### config.mk
export PLATFORM = asap7
export DESIGN_NAME = uart_tx_frame
export DESIGN_NICKNAME = d
export VERILOG_FILES = /design/src/rtl/uart_tx_frame.sv
export SDC_FILE = /design/constraint.sdc
export NUM_CORES = 1
export LEC_CHECK = 0
export BUFFER_PORTS_ARGS = -buffer_cell BUFx2_ASAP7_75t_R
export CAP_MARGIN = 20
export CORE_MARGIN = 1.5
export CORE_UTILIZATION = 55
export CORNER = TC
export CTS_CLUSTER_SIZE = 16
export DETAILED_ROUTE_END_ITERATION = 10
export PLACE_DENSITY = 0.77
export SYNTH_ARGS = -nofsm -noshare
export SYNTH_HDL_FRONTEND = slang
export SYNTH_SLANG_ARGS = --single-unit
export TNS_END_PERCENT = 20
### constraint.sdc
# times in ps, capacitances in fF
create_clock -name Tx_clk -period 375 [get_ports Tx_clk]
set_input_delay 56.25 -clock Tx_clk [delete_from_list [all_inputs] [get_ports Tx_clk]]
set_output_delay 56.25 -clock Tx_clk [all_outputs]
set_load 2 [all_outputs]
### src/rtl/uart_tx_frame.sv
// UART frame serialiser: start bit, DATA_BITS data LSB-first, optional parity, 1 or 2 stop bits.
// Optional line-break generation is enabled by defining UART_TX_BREAK_EN (adds input brk).
module uart_tx_frame #(
  parameter int DATA_BITS    = 8,
  parameter int CLKS_PER_BIT = 16
) (
  input  logic                 Tx_clk,
  input  logic                 rst,
  input  logic [DATA_BITS-1:0] din,
  input  logic                 tx_valid,
  output logic                 tx_ready,
  input  logic                 parity_en,
  input  logic                 parity_odd,
  input  logic                 two_stop,
`ifdef UART_TX_BREAK_EN
  input  logic                 brk,
`endif
  output logic                 tx,
  output logic                 tx_busy,
  output logic                 tx_done
);

  localparam int CW = (CLKS_PER_BIT > 1) ? $clog2(CLKS_PER_BIT) : 1;
  localparam int BW = (DATA_BITS > 1) ? $clog2(DATA_BITS) : 1;

  typedef enum logic [2:0] {
    IDLE    = 3'd0,
    START   = 3'd1,
    DATA    = 3'd2,
    PARITY  = 3'd3,
    STOP    = 3'd4,
    BREAK   = 3'd5,
    BRK_REC = 3'd6
  } state_t;

  state_t               state_reg, state_next;
  logic [CW-1:0]        baud_cnt_reg;
  logic [BW-1:0]        bit_idx_reg;
  logic [DATA_BITS-1:0] shift_reg;
  logic                 par_en_reg;
  logic                 par_bit_reg;
  logic                 two_stop_reg;
  logic                 stop_idx_reg;
  logic                 tx_reg;
  logic                 tx_ready_reg;
  logic                 tx_busy_reg;
  logic                 tx_done_reg;
  logic                 line_bit;
  logic                 accept;
  logic                 bit_end;
  logic                 last_bit;
  logic                 counting;

  assign accept   = tx_valid && tx_ready_reg;
  assign bit_end  = (baud_cnt_reg == CW'(CLKS_PER_BIT - 1));
  assign last_bit = (bit_idx_reg == BW'(DATA_BITS - 1));
  assign counting = (state_reg == START) || (state_reg == DATA) || (state_reg == PARITY) ||
                    (state_reg == STOP) || (state_reg == BRK_REC);

  always_comb begin
    state_next = state_reg;
    case (state_reg)
      IDLE: begin
        if (accept) state_next = START;
`ifdef UART_TX_BREAK_EN
        else if (brk) state_next = BREAK;
`endif
      end
      START:  if (bit_end) state_next = DATA;
      DATA:   if (bit_end && last_bit) state_next = par_en_reg ? PARITY : STOP;
      PARITY: if (bit_end) state_next = STOP;
      STOP:   if (bit_end && (stop_idx_reg || !two_stop_reg)) state_next = IDLE;
`ifdef UART_TX_BREAK_EN
      BREAK:   if (!brk) state_next = BRK_REC;
      BRK_REC: if (bit_end) state_next = IDLE;
`endif
      default: state_next = IDLE;
    endcase
  end

  // The line value follows the state one cycle later, so the start bit appears the edge after accept.
  always_comb begin
    line_bit = 1'b1;
    case (state_reg)
      START:   line_bit = 1'b0;
      DATA:    line_bit = shift_reg[0];
      PARITY:  line_bit = par_bit_reg;
      BREAK:   line_bit = 1'b0;
      default: line_bit = 1'b1;
    endcase
  end

  always_ff @(posedge Tx_clk or posedge rst) begin
    if (rst) begin
      state_reg    <= IDLE;
      baud_cnt_reg <= '0;
      bit_idx_reg  <= '0;
      shift_reg    <= '0;
      par_en_reg   <= 1'b0;
      par_bit_reg  <= 1'b0;
      two_stop_reg <= 1'b0;
      stop_idx_reg <= 1'b0;
      tx_reg       <= 1'b1;
      tx_ready_reg <= 1'b1;
      tx_busy_reg  <= 1'b0;
      tx_done_reg  <= 1'b0;
    end else begin
      state_reg    <= state_next;
      tx_reg       <= line_bit;
      tx_ready_reg <= (state_next == IDLE);
      tx_busy_reg  <= (state_next != IDLE);
      tx_done_reg  <= (state_reg == STOP) && (state_next == IDLE);
      if (accept) begin
        shift_reg    <= din;
        par_en_reg   <= parity_en;
        par_bit_reg  <= (^din) ^ parity_odd;
        two_stop_reg <= two_stop;
        baud_cnt_reg <= '0;
        bit_idx_reg  <= '0;
        stop_idx_reg <= 1'b0;
      end else if (counting) begin
        baud_cnt_reg <= bit_end ? '0 : baud_cnt_reg + CW'(1);
        if (bit_end && (state_reg == DATA)) begin
          shift_reg   <= shift_reg >> 1;
          bit_idx_reg <= bit_idx_reg + BW'(1);
        end
        if (bit_end && (state_reg == STOP)) stop_idx_reg <= 1'b1;
      end else begin
        baud_cnt_reg <= '0;
      end
    end
  end

  assign tx       = tx_reg;
  assign tx_ready = tx_ready_reg;
  assign tx_busy  = tx_busy_reg;
  assign tx_done  = tx_done_reg;

endmodule

After elaboration in Yosys (flattened, before gate mapping). Index checks and enable logic that the tools add are counted.

Shift operators: 0. Mux-type cells: 20. $mul: 0. Reductions and logical operators: 22. Add/subtract/negate cells: 2. Bitwise logic cells: 1. Magnitude comparators: 0. Div/mod/pow operators: 0. Equal/unequal tests: 8.

Operators by type and width (count): 3-bit two-way mux (9); 8-bit two-way mux (3); 3-bit case mux with 5 select lines (1); 3-bit equality test, second input constant (4); 4-bit two-way mux (3); 8-bit XOR reduction (1); 3-bit by 2-bit equality test with 1-bit output, second input constant (2); 1-bit logical AND (6); 3-bit zero test (2); 2-bit nonzero test (3); 1-bit logical OR (5); 4-bit by 1-bit adder with 4-bit output, second input constant (1); 4-bit equality test, second input constant (1); 2-bit AND reduction (2); 3-bit by 1-bit adder with 3-bit output, second input constant (1); 3-bit by 1-bit equality test with 1-bit output, second input constant (1); 1-bit two-way mux (3); 1-bit case mux with 3 select lines (1); 3-bit nonzero test (1); 2-bit OR reduction (1); 1-bit zero test (1); 1-bit bitwise XOR (1).

Bits in latches: 0. Output and inout port bits: 4. Word-level logic and storage cells: 65. Bits in registers: 26. Bits of input ports: 14. Memories: 0. RAM bits: 0. ROM bits: 0.

Longest topological paths before layout. Gate-level depths: netlist of the first run.

Depth in word-level cells: 7. Gate-level depth with buffers: 7. Gate-level depth less buffers: 5.

Worst setup path before layout of the first run. Ideal clock, no wire load.

Path type: reg2reg. From: register state_reg[1]. To: register bit_idx_reg[2]. Arrival: 271.0 ps. Cell stages (with the launch flop): 7. Required time: 356.5 ps. Period minus slack after synthesis: 289.6 ps. Setup time: 18.5 ps. Slack: 85.4 ps. Buffers on the path: 1. Cells stage by stage: DFFASRHQNx1 > OR5x1 > OR3x1 > BUFx6f > OR3x1 > XOR2x2 > AND2x4.

Longest elaborated chain between the ends: 7. Elaborated cells on any way between the ends: 13. Classes of those cells: eq/ne (5); reduce/logical (8).

Ends and longest elaborated chain: from (decl) (RTL line 36) `state_t state_reg, state_next;`; from (signal assigned) (RTL line 108) `state_reg <= state_next;`; 3-bit by 1-bit equality test with 1-bit output / 3-bit by 2-bit equality test with 1-bit output (equally long branches) (RTL line 57, 123); 1-bit logical OR (3 in series) (RTL line 57) `assign counting = (state_reg == START) || (state_reg == DATA) || (state_reg == PARITY) ||`; 1-bit logical OR (RTL line 58) `(state_reg == STOP) || (state_reg == BRK_REC);`; 2-bit nonzero test (no source line); 2-bit AND reduction (no source line) (*); to (signal assigned) (RTL line 125) `bit_idx_reg <= bit_idx_reg + BW'(1);`; to (decl) (RTL line 38) `logic [BW-1:0] bit_idx_reg;`.

Every way passes the cells marked *; elsewhere a longest branch is shown, timed or not. A chain may end at the register's enable or synchronous reset.

Worst setup path in the final report of the first run.
From: register state_reg[1]. To: register shift_reg[6].

Longest elaborated chain between the ends: 7. Elaborated cells on any way between the ends: 13. Classes of those cells: eq/ne (5); reduce/logical (8).

Ends and longest elaborated chain: 3-bit by 1-bit equality test with 1-bit output / 3-bit by 2-bit equality test with 1-bit output (equally long branches) (RTL line 57, 123); 1-bit logical OR (3 in series) (RTL line 57); 1-bit logical OR (RTL line 58); 2-bit nonzero test (no source line); 2-bit AND reduction (no source line) (*); to (signal assigned) (RTL line 114) `shift_reg <= din;`; to (signal assigned) (RTL line 124) `shift_reg <= shift_reg >> 1;`; to (decl) (RTL line 39) `logic [DATA_BITS-1:0] shift_reg;`.

Marks and branches as above.

==> key figures, run 1 <==
Clock network
  • Hold Buf Count CTS: 0
  • CTS tree: built
  • Post-CTS setup buffer count: 0
  • Maximum buffer depth of the clock tree: 2
  • CTS sink count: 26
  • Clk Latency, worst-skew pair: 50 ps
  • H-tree depth: 1
  • Resized cells post-CTS: 0
  • CTS root buf: BUFx2
  • Reg clk slew, reported paths: 44 ps
  • Number of buffers created by CTS: 3

Global route
  • Number of global-route vias before repair: 1224
  • Total Routing Usage GR: 5.19%
  • First-pass GRT wire length: 539 um
  • Largest net degree at the start of global routing: 20
  • Overflow after GRT: 0

Floorplan
  • DIE AREA: 82.4 um2
  • Core region area: 35.9 um2
  • Die X: 9.08 um
  • Initial core utilization: 56.6%
  • Ports: 18
  • Die Y: 9.08 um
  • Rows: 22

Drt
  • DRT Wirelength: 324 um
  • DR vias/cell: 5.90
  • Vias: 1298
  • Initial DRT Pass Iterations: 4
  • WL/cell: 1.47 um
  • Residual DRC: 0
  • Antenna-violating nets left: 0
  • Initial DRC count: 51

Synthesis
  • Synth warn: 1
  • Distinct cells, synth: 27
  • Average size of a mapped cell: 0.149 um2
  • Top post-synthesis cells by count: DFFASRHQNx1 (26), INVx1 (19), NAND2x1 (12)
  • Post-Syn Instances: 136
  • Synth Flop Type: DFFASRHQNx1
  • Share of flip-flops with an asynchronous set or reset: 100%
  • Top-count cell post-synth: DFFASRHQNx1
  • Yosys top cell by area: DFFASRHQNx1
  • Part of the Yosys area used for sequential elements: 48.5%
  • Register bit total from synthesis: 26
  • Share of the synthesized area in the top cell type: 48.5%
  • Synth area leaders: DFFASRHQNx1 (48%), NAND2x1 (5.2%), OA211x2 (5.2%)
  • Synthesized cell area: 20.3 um2

Worst setup path
  • Worst setup SP type: register
  • Largest fanout on the critical path: 17
  • CP Capture Type: register
  • Setup CP Type: reg2reg
  • WP data arrival: 331 ps
  • Slowest Stage Delay on Critical Path: 91 ps
  • Required @ worst endpoint: 412 ps
  • Crit-path cells: OR5x1, OR3x1, BUFx3, NAND2x1, OA211x2, AO21x2
  • Slowest CP cell: DFFASRHQNx1

Power
  • VDD IR max: 1.50 mV
  • Switching power: 31.1 uW
  • Power per cell area: 4460 mW/mm2
  • P_int: 74.9 uW
  • Sequential power share: 46.9%
  • Lkg Pwr: 18.5 nW
  • Combinational Power Share: 14.0%
  • Switch share: 29.3%
  • Clk pwr share: 39.1%

Timing
  • Tightest Pin Transition: 166 ps
  • Period utilization: 78.5%
  • Slew Viols, Final: 0
  • RSZ-0062 raised after global routing: false
  • Worst slew margin: 48.1%
  • Final hold violations: 0
  • Setup TNS: 0 ps
  • Final Skew: 4.94 ps
  • Fin worst setup slack: 80.5 ps
  • Shortest period the worst path allows: 295 ps
  • Final setup fails: 0
  • Worst Hold Slack: 19.4 ps
  • Fmax: 3.40 GHz

Run status
  • Status: completed

Final layout
  • Antenna diode count: 0
  • Max FFs per register: 8
  • Area of the multi-input gates: 8.84 um2
  • Finished Cell Area: 23.8 um2
  • FF/Latch Area: 9.86 um2
  • Final nets: 191
  • Layout fillers: 205
  • Synth-to-Final Area Change: 16.9%
  • Share of cells above drive strength 1: 34.7%

Min path
  • Hold WC Path Type: in2reg

Run
  • Max cap viols: 0

Place
  • Final GP Congestion: 0.478
  • Pre-CTS WS: 89.5 ps
  • Dpl cell area: 23.4 um2
  • IO buf count: 17
  • DP Wirelength: 256 um
power groups by stage:
stage               clock [mW]  sequential [mW]  combinational [mW]
global placement             0           0.0517              0.0146
floorplan                    0           0.0517              0.0108
global route            0.0434           0.0497              0.0155
CTS                     0.0413           0.0497              0.0148
finish                  0.0414           0.0497              0.0148
detailed placement           0           0.0517              0.0148
final timing paths:
kind                              start         endpoint  slack [ps]  depth (start not counted)
min in group asynchronous           rst   bit_idx_reg[2]          37                          2
setup / recovery           state_reg[1]     shift_reg[6]          80                          6
max in group asynchronous           rst  baud_cnt_reg[3]         247                          3
hold reg to reg            stop_idx_reg     stop_idx_reg          57                          1
setup reg to reg           state_reg[1]     shift_reg[6]          80                          6
hold / removal                   din[4]     shift_reg[4]          19                          2
layer usage:
| metal | vias up | routed length, um | track usage (%) |
|---|---|---|---|
| M4 | 10 | 37 | 2.16 |
| M7 | - | 0 | 0 |
| M3 | 75 | 165 | 10.7 |
| M6 | 0 | 0 | 0 |
| M2 | 715 | 110 | 10.7 |
| M5 | 0 | 11 | 1.71 |
| M1 | 498 | - | - |
area by class of cell:
type	count	share of cell area [%]
Inverter	19	3.50
Tap cell	44	5.40
Multi-Input combinational cell	82	37.2
Clock buffer	4	1.66
Tie cell	26	4.79
Timing Repair Buffer	19	5.95
Sequential cell	26	41.5
worst max-delay path: cells and delay by family, from the launching register on:
kind	cells	cell delay, ps
simple gates	3	108
compound gates	2	45
flops	1	91
buf+inv	1	36
cells in the final DEF (no fill, tap or decap), drive strengths merged, types with 2 or more instances in the layout:
master     count
DFFASRHQN     26
TIEHI         26
BUF           23
INV           19
NAND2         12
AO21          10
OR3            9
OA211          9
XNOR2          6
XOR2           5
AND3           5
AND2           5
OAI21          4
NOR2           4
OA21           3
OR2            3
AOI21          2
cell families (layout without fill, tap and decap cells):
kind of cell / count (synthesis) / after routing / synth area share, %
other: 1 / 26 / 0.215
AND/OR/NAND/NOR: 40 / 40 / 18.0
flip-flops: 26 / 26 / 48.5
buffers and inverters: 27 / 42 / 7.82
XOR/XNOR: 11 / 11 / 8.68
AO/OA/AOI/OAI: 31 / 31 / 16.8
through the flow:
step,cells,power (mW),utilization (%)
detailed placement,216,0.0665,65.0
CTS,220,0.106,66.1
floorplan,161,0.0625,-
finish,220,0.106,66.1
global placement,216,0.0663,65.0
global route,220,0.109,66.1
No activity file was read; power rests on OpenSTA's default activity.
==> inputs of run 2 (changes only) <==
==> constraint.sdc (replaced) <==
# times in ps, capacitances in fF
create_clock -name Tx_clk -period 290 [get_ports Tx_clk]
set_input_delay 43.5 -clock Tx_clk [delete_from_list [all_inputs] [get_ports Tx_clk]]
set_output_delay 43.5 -clock Tx_clk [all_outputs]
set_load 2 [all_outputs]
==> run 2 against run 1 <==
Routed wire length rose by 2.5%. Worst setup slack lost 74 ps. Critical path depth unchanged. First-iteration DRC count fell by 43%. Clock power up 29%. Fmax up 3.9%. Sequential cell count did not move. Sequential share of layout area is 0.92 points lower. Largest cell class unchanged.
==> key figures, run 2 (synthesis results as in run 1) <==
Drt
  • DR vias/cell: 6.17 (was 5.90)
  • Antenna-violating nets left: 0 (unchanged)
  • DRT Wirelength: 332 um (was 324 um)
  • Initial DRT Pass Iterations: 2 (was 4)
  • Initial DRC count: 29 (was 51)
  • Vias: 1395 (was 1298)
  • Residual DRC: 0 (unchanged)
  • WL/cell: 1.47 um (about the same)

Worst setup path
  • Required @ worst endpoint: 331 ps (was 412 ps)
  • Setup CP Type: reg2reg (unchanged)
  • Worst setup SP type: register (unchanged)
  • WP data arrival: 324 ps (was 331 ps)
  • CP Capture Type: register (unchanged)
  • Largest fanout on the critical path: 7 (was 17)

Timing
  • Fmax: 3.53 GHz (was 3.40 GHz)
  • Final setup fails: 0 (unchanged)
  • Worst slew margin: 54.7% (was 48.1%)
  • Period utilization: 97.8% (was 78.5%)
  • Tightest Pin Transition: 145 ps (was 166 ps)
  • Shortest period the worst path allows: 284 ps (was 295 ps)
  • Final hold violations: 0 (unchanged)
  • Final Skew: 5.73 ps (was 4.94 ps)
  • Setup TNS: 0 ps (unchanged)
  • RSZ-0062 raised after global routing: false (unchanged)
  • Slew Viols, Final: 0 (unchanged)

Power
  • VDD IR max: 2.19 mV (was 1.50 mV)
  • Power per cell area: 5640 mW/mm2 (was 4460 mW/mm2)
  • Lkg Pwr: 19.8 nW (was 18.5 nW)
  • Total Power: 137 uW (was 106 uW)

Global route
  • Largest net degree at the start of global routing: 18 (was 20)
  • Overflow after GRT: 0 (unchanged)
  • Total Routing Usage GR: 5.40% (was 5.19%)
  • Number of global-route vias before repair: 1266 (was 1224)
  • First-pass GRT wire length: 574 um (was 539 um)

Clock network
  • CTS sink count: 26 (unchanged)
  • Maximum buffer depth of the clock tree: 2 (unchanged)
  • CTS tree: built (unchanged)
  • Hold Buf Count CTS: 0 (unchanged)
  • Reg clk slew, reported paths: 44 ps (about the same)
  • Number of buffers created by CTS: 3 (unchanged)
  • CTS root buf: BUFx2 (unchanged)
  • H-tree depth: 1 (unchanged)
  • Clk Latency, worst-skew pair: 51 ps (was 50 ps)

Final layout
  • Finished Cell Area: 24.3 um2 (was 23.8 um2)
  • Max FFs per register: 8 (unchanged)
  • Synth-to-Final Area Change: 19.5% (was 16.9%)
  • Share of cells above drive strength 1: 37.4% (was 34.7%)
  • Fin cells: 226 (was 220)
  • Most frequent cells in the layout: DFFASRHQNx1 (26), TIEHIx1 (26), BUFx2 (20), INVx1 (19), NAND2x1 (12) (unchanged)
  • Antenna diode count: 0 (unchanged)
  • Final nets: 197 (was 191)

Min path
  • Hold WC Path Type: in2reg (unchanged)

Floorplan
  • Ports: 18 (unchanged)
  • DIE AREA: 82.4 um2 (unchanged)
  • Die Y: 9.08 um (unchanged)
  • Rows: 22 (unchanged)
  • Core region area: 35.9 um2 (unchanged)
  • Initial core utilization: 56.6% (unchanged)
  • Die X: 9.08 um (unchanged)

Place
  • Final GP Congestion: 0.482 (was 0.478)
  • Placed insts: 221 (was 216)
  • Dpl cell area: 23.8 um2 (was 23.4 um2)
  • DP Wirelength: 259 um (was 256 um)
  • IO buf count: 17 (unchanged)

Run status
  • Status: completed (unchanged)

Run
  • Max cap viols: 0 (unchanged)
run 2: cell types whose count changed in the layout (fill, tap and decap cells not counted), sizes merged:
cell | before | now
BUF | 23 | 29
run 2: final timing paths:
check                                start        endpoint  slack [ps]  cells after the start
setup / recovery           baud_cnt_reg[0]         tx_busy           6                      6
hold / removal                      din[5]    shift_reg[5]           7                      2
setup reg to reg           baud_cnt_reg[0]         tx_busy           6                      6
hold reg to reg               stop_idx_reg    stop_idx_reg          56                      1
max in group asynchronous              rst  bit_idx_reg[1]         184                      3
min in group asynchronous              rst    state_reg[2]          19                      2
run 2: routing by layer:
layer	track usage [%]	up-vias	wire length, um
M7	0	-	0
M6	0	0	0
M5	1.82	0	11
M4	2.00	10	39
M3	10.1	100	154
M2	12.6	775	126
M1	-	510	-
run 2: metrics by stage:
step           utilization, %  hold WS, ps  worst slack (ps)
4_1_cts                  67.3         6.54              3.21
5_1_grt                  67.6         5.24             0.256
3_3_place_gp             66.2         58.1              14.0
3_5_place_dp             66.2         58.7              8.76
2_1_floorplan               -         51.4             0.418
6_report                 67.6         6.78              6.47
run 2: report_power, final:
group | total (mW) | internal, mW | switching, mW | leakage (nW)
Sequential | 0.0643 | 0.0643 | 0 | 4.07
Combinational | 0.0191 | 0.0102 | 0.00888 | 15.2
Clock | 0.0535 | 0.0223 | 0.0312 | 0.443
Total | 0.137 | 0.0968 | 0.0401 | 19.8
run 2: critical path, cell delays in order (launching register included):
cell,delay [ps]
DFFASRHQNx1,79
BUFx3,30
OR4x2,58
OR3x1,33
OA211x2,39
NOR2x2,14
OR2x2,21
run 2: cell type report:
type	count	area (um2)
inverter	19	0.831
tie	26	1.14
clock buffer	4	0.394
tap	44	1.28
timing repair buffer	25	1.94
multi-input combinational	82	8.85
fill	204	11.6
sequential	26	9.86
run 2: timing repair:
item,4_1_cts,5_1_grt
setup buffers,0,1
gates resized for setup,0,1
endpoints found under the setup margin,0,11
==> inputs of run 3 (changes only) <==
--- a/config.mk
+++ b/config.mk
@@ -5,14 +5,15 @@
 export SDC_FILE = /design/constraint.sdc
 export NUM_CORES = 1
 export LEC_CHECK = 0
+export ABC_CLOCK_PERIOD_IN_PS = 290
 export BUFFER_PORTS_ARGS = -buffer_cell BUFx2_ASAP7_75t_R
 export CAP_MARGIN = 20
 export CORE_MARGIN = 1.5
-export CORE_UTILIZATION = 55
+export CORE_UTILIZATION = 45
 export CORNER = TC
 export CTS_CLUSTER_SIZE = 16
 export DETAILED_ROUTE_END_ITERATION = 10
-export PLACE_DENSITY = 0.77
+export PLACE_DENSITY = 0.66
 export SYNTH_ARGS = -nofsm -noshare
 export SYNTH_HDL_FRONTEND = slang
 export SYNTH_SLANG_ARGS = --single-unit
==> run 3 against run 2 <==
Clock skew is 0.82 ps lower. Combinational power hardly changed. Non-clock buffer count is 1 higher. Critical endpoint unchanged. Highest routed layer unchanged.
==> key figures, run 3 (synthesis results as in run 1) <==
Final layout
  • FF/Latch Area: 9.86 um2 (unchanged)
  • Area of the multi-input gates: 8.84 um2 (was 8.85 um2)
  • Most frequent cells in the layout: DFFASRHQNx1 (26), TIEHIx1 (26), BUFx2 (20), INVx1 (19), NAND2x1 (12) (unchanged)
  • Finished Cell Area: 24.5 um2 (was 24.3 um2)
  • Layout fillers: 244 (was 204)
  • Antenna diode count: 0 (unchanged)
  • Final nets: 198 (was 197)
  • Share of cells above drive strength 1: 37.2% (was 37.4%)
  • Max FFs per register: 8 (unchanged)
  • Synth-to-Final Area Change: 20.4% (was 19.5%)

Floorplan
  • DIE AREA: 94.5 um2 (was 82.4 um2)
  • Rows: 24 (was 22)
  • Core region area: 43.4 um2 (was 35.9 um2)
  • Die X: 9.72 um (was 9.08 um)
  • Ports: 18 (unchanged)
  • Initial core utilization: 46.8% (was 56.6%)
  • Die Y: 9.72 um (was 9.08 um)

Min path
  • Hold WC Path Type: in2reg (unchanged)

Timing
  • Worst slew margin: 59.1% (was 54.7%)
  • Period utilization: 95.4% (was 97.8%)
  • RSZ-0062 raised after global routing: false (unchanged)
  • Final Skew: 4.91 ps (was 5.73 ps)
  • Final hold violations: 0 (unchanged)
  • Shortest period the worst path allows: 277 ps (was 284 ps)
  • Tightest Pin Transition: 131 ps (was 145 ps)
  • Setup TNS: 0 ps (unchanged)
  • Slew Viols, Final: 0 (unchanged)
  • Final setup fails: 0 (unchanged)
  • Fmax: 3.61 GHz (was 3.53 GHz)

Drt
  • DR vias/cell: 5.71 (was 6.17)
  • M3 WL: 169 um (was 154 um)
  • Antenna-violating nets left: 0 (unchanged)
  • Initial DRC count: 43 (was 29)
  • Routed length on M2: 130 um (was 126 um)
  • WL M4: 28 um (was 39 um)
  • Vias: 1320 (was 1395)
  • WL/cell: 1.47 um (about the same)
  • Residual DRC: 0 (unchanged)
  • DRT Wirelength: 339 um (was 332 um)
  • Initial DRT Pass Iterations: 3 (was 2)

Run
  • Max cap viols: 0 (unchanged)

Clock network
  • CTS tree: built (unchanged)
  • Reg clk slew, reported paths: 45 ps (was 44 ps)
  • CTS sink count: 26 (unchanged)
  • Hold Buf Count CTS: 0 (unchanged)
  • Post-CTS setup buffer count: 0 (unchanged)
  • H-tree depth: 1 (unchanged)
  • Clk Latency, worst-skew pair: 52 ps (was 51 ps)
  • Maximum buffer depth of the clock tree: 2 (unchanged)
  • CTS root buf: BUFx2 (unchanged)
  • Resized cells post-CTS: 0 (unchanged)
  • Number of buffers created by CTS: 3 (unchanged)

Global route
  • Total Routing Usage GR: 4.53% (was 5.40%)
  • Number of global-route vias before repair: 1281 (was 1266)
  • First-pass GRT wire length: 568 um (was 574 um)
  • Largest net degree at the start of global routing: 18 (unchanged)
  • Overflow after GRT: 0 (unchanged)

Power
  • Power per cell area: 5640 mW/mm2 (about the same)
  • VDD IR max: 1.44 mV (was 2.19 mV)
  • Lkg Pwr: 19.9 nW (was 19.8 nW)

Place
  • IO buf count: 17 (unchanged)
  • DP Wirelength: 268 um (was 259 um)
  • Final GP Congestion: 0.493 (was 0.482)
  • Dpl cell area: 24.1 um2 (was 23.8 um2)

Worst setup path
  • Worst setup SP type: register (unchanged)
  • CP Capture Type: register (unchanged)
  • Slowest CP cell: DFFASRHQNx1 (unchanged)
  • WP data arrival: 318 ps (was 324 ps)
  • Setup CP Type: reg2reg (unchanged)
  • Crit-path cells: BUFx3, OR4x1, OR3x1, OA211x2, NOR2x2, OR2x2 (was BUFx3, OR4x2, OR3x1, OA211x2, NOR2x2, OR2x2)
  • Largest fanout on the critical path: 6 (was 7)
  • Required @ worst endpoint: 331 ps (about the same)
  • Slowest Stage Delay on Critical Path: 72 ps (was 79 ps)

Run status
  • Status: completed (unchanged)
run 3: worst max-delay path: cells and delay by family, from the launching register on:
| family | cells | cell delay, ps |
|---|---|---|
| buf+inv | 1 | 29 |
| simple gates | 4 | 126 |
| flops | 1 | 72 |
| compound gates | 1 | 39 |
run 3: stage by stage:
stage,cells,power (mW),worst slack [ps],hold slack [ps],utilization (%)
floorplan,161,0.0808,0.418,51.4,-
global placement,227,0.0857,21.1,58.0,55.5
detailed placement,227,0.0860,17.7,58.3,55.5
CTS,231,0.138,13.3,6.74,56.4
global route,231,0.142,6.71,4.31,56.4
finish,231,0.138,13.3,5.74,56.4
run 3: area by class of cell:
type	count	area share, %
clock buffer	4	1.61
inverter	19	3.39
multi-input combinational	82	36.1
sequential	26	40.3
tap	48	5.72
tie	26	4.65
timing repair buffer	26	8.28
run 3: worst paths after layout:
check	start	endpoint	slack, ps	depth (start not counted)
worst max-delay path	baud_cnt_reg[0]	tx_busy	13	6
worst min-delay path	din[5]	shift_reg[5]	6	2
worst max register to register	baud_cnt_reg[0]	tx_busy	13	6
worst min register to register	stop_idx_reg	stop_idx_reg	57	1
max in group asynchronous	rst	bit_idx_reg[1]	192	3
min in group asynchronous	rst	baud_cnt_reg[2]	13	2
run 3: report_power, final:
part           switching [mW]  internal (mW)
combinational         0.00895         0.0102
clock                  0.0323         0.0223
sequential                  0         0.0643
total                  0.0412         0.0968
run 3: per-layer routing:
layer	part of all wire, %	vias to the layer above	track usage, %
M7	0	-	0
M1	-	512	-
M6	0	0	0
M4	8.3	14	1.47
M2	38	739	9.83
M5	3.2	0	1.56
M3	50	55	9.07
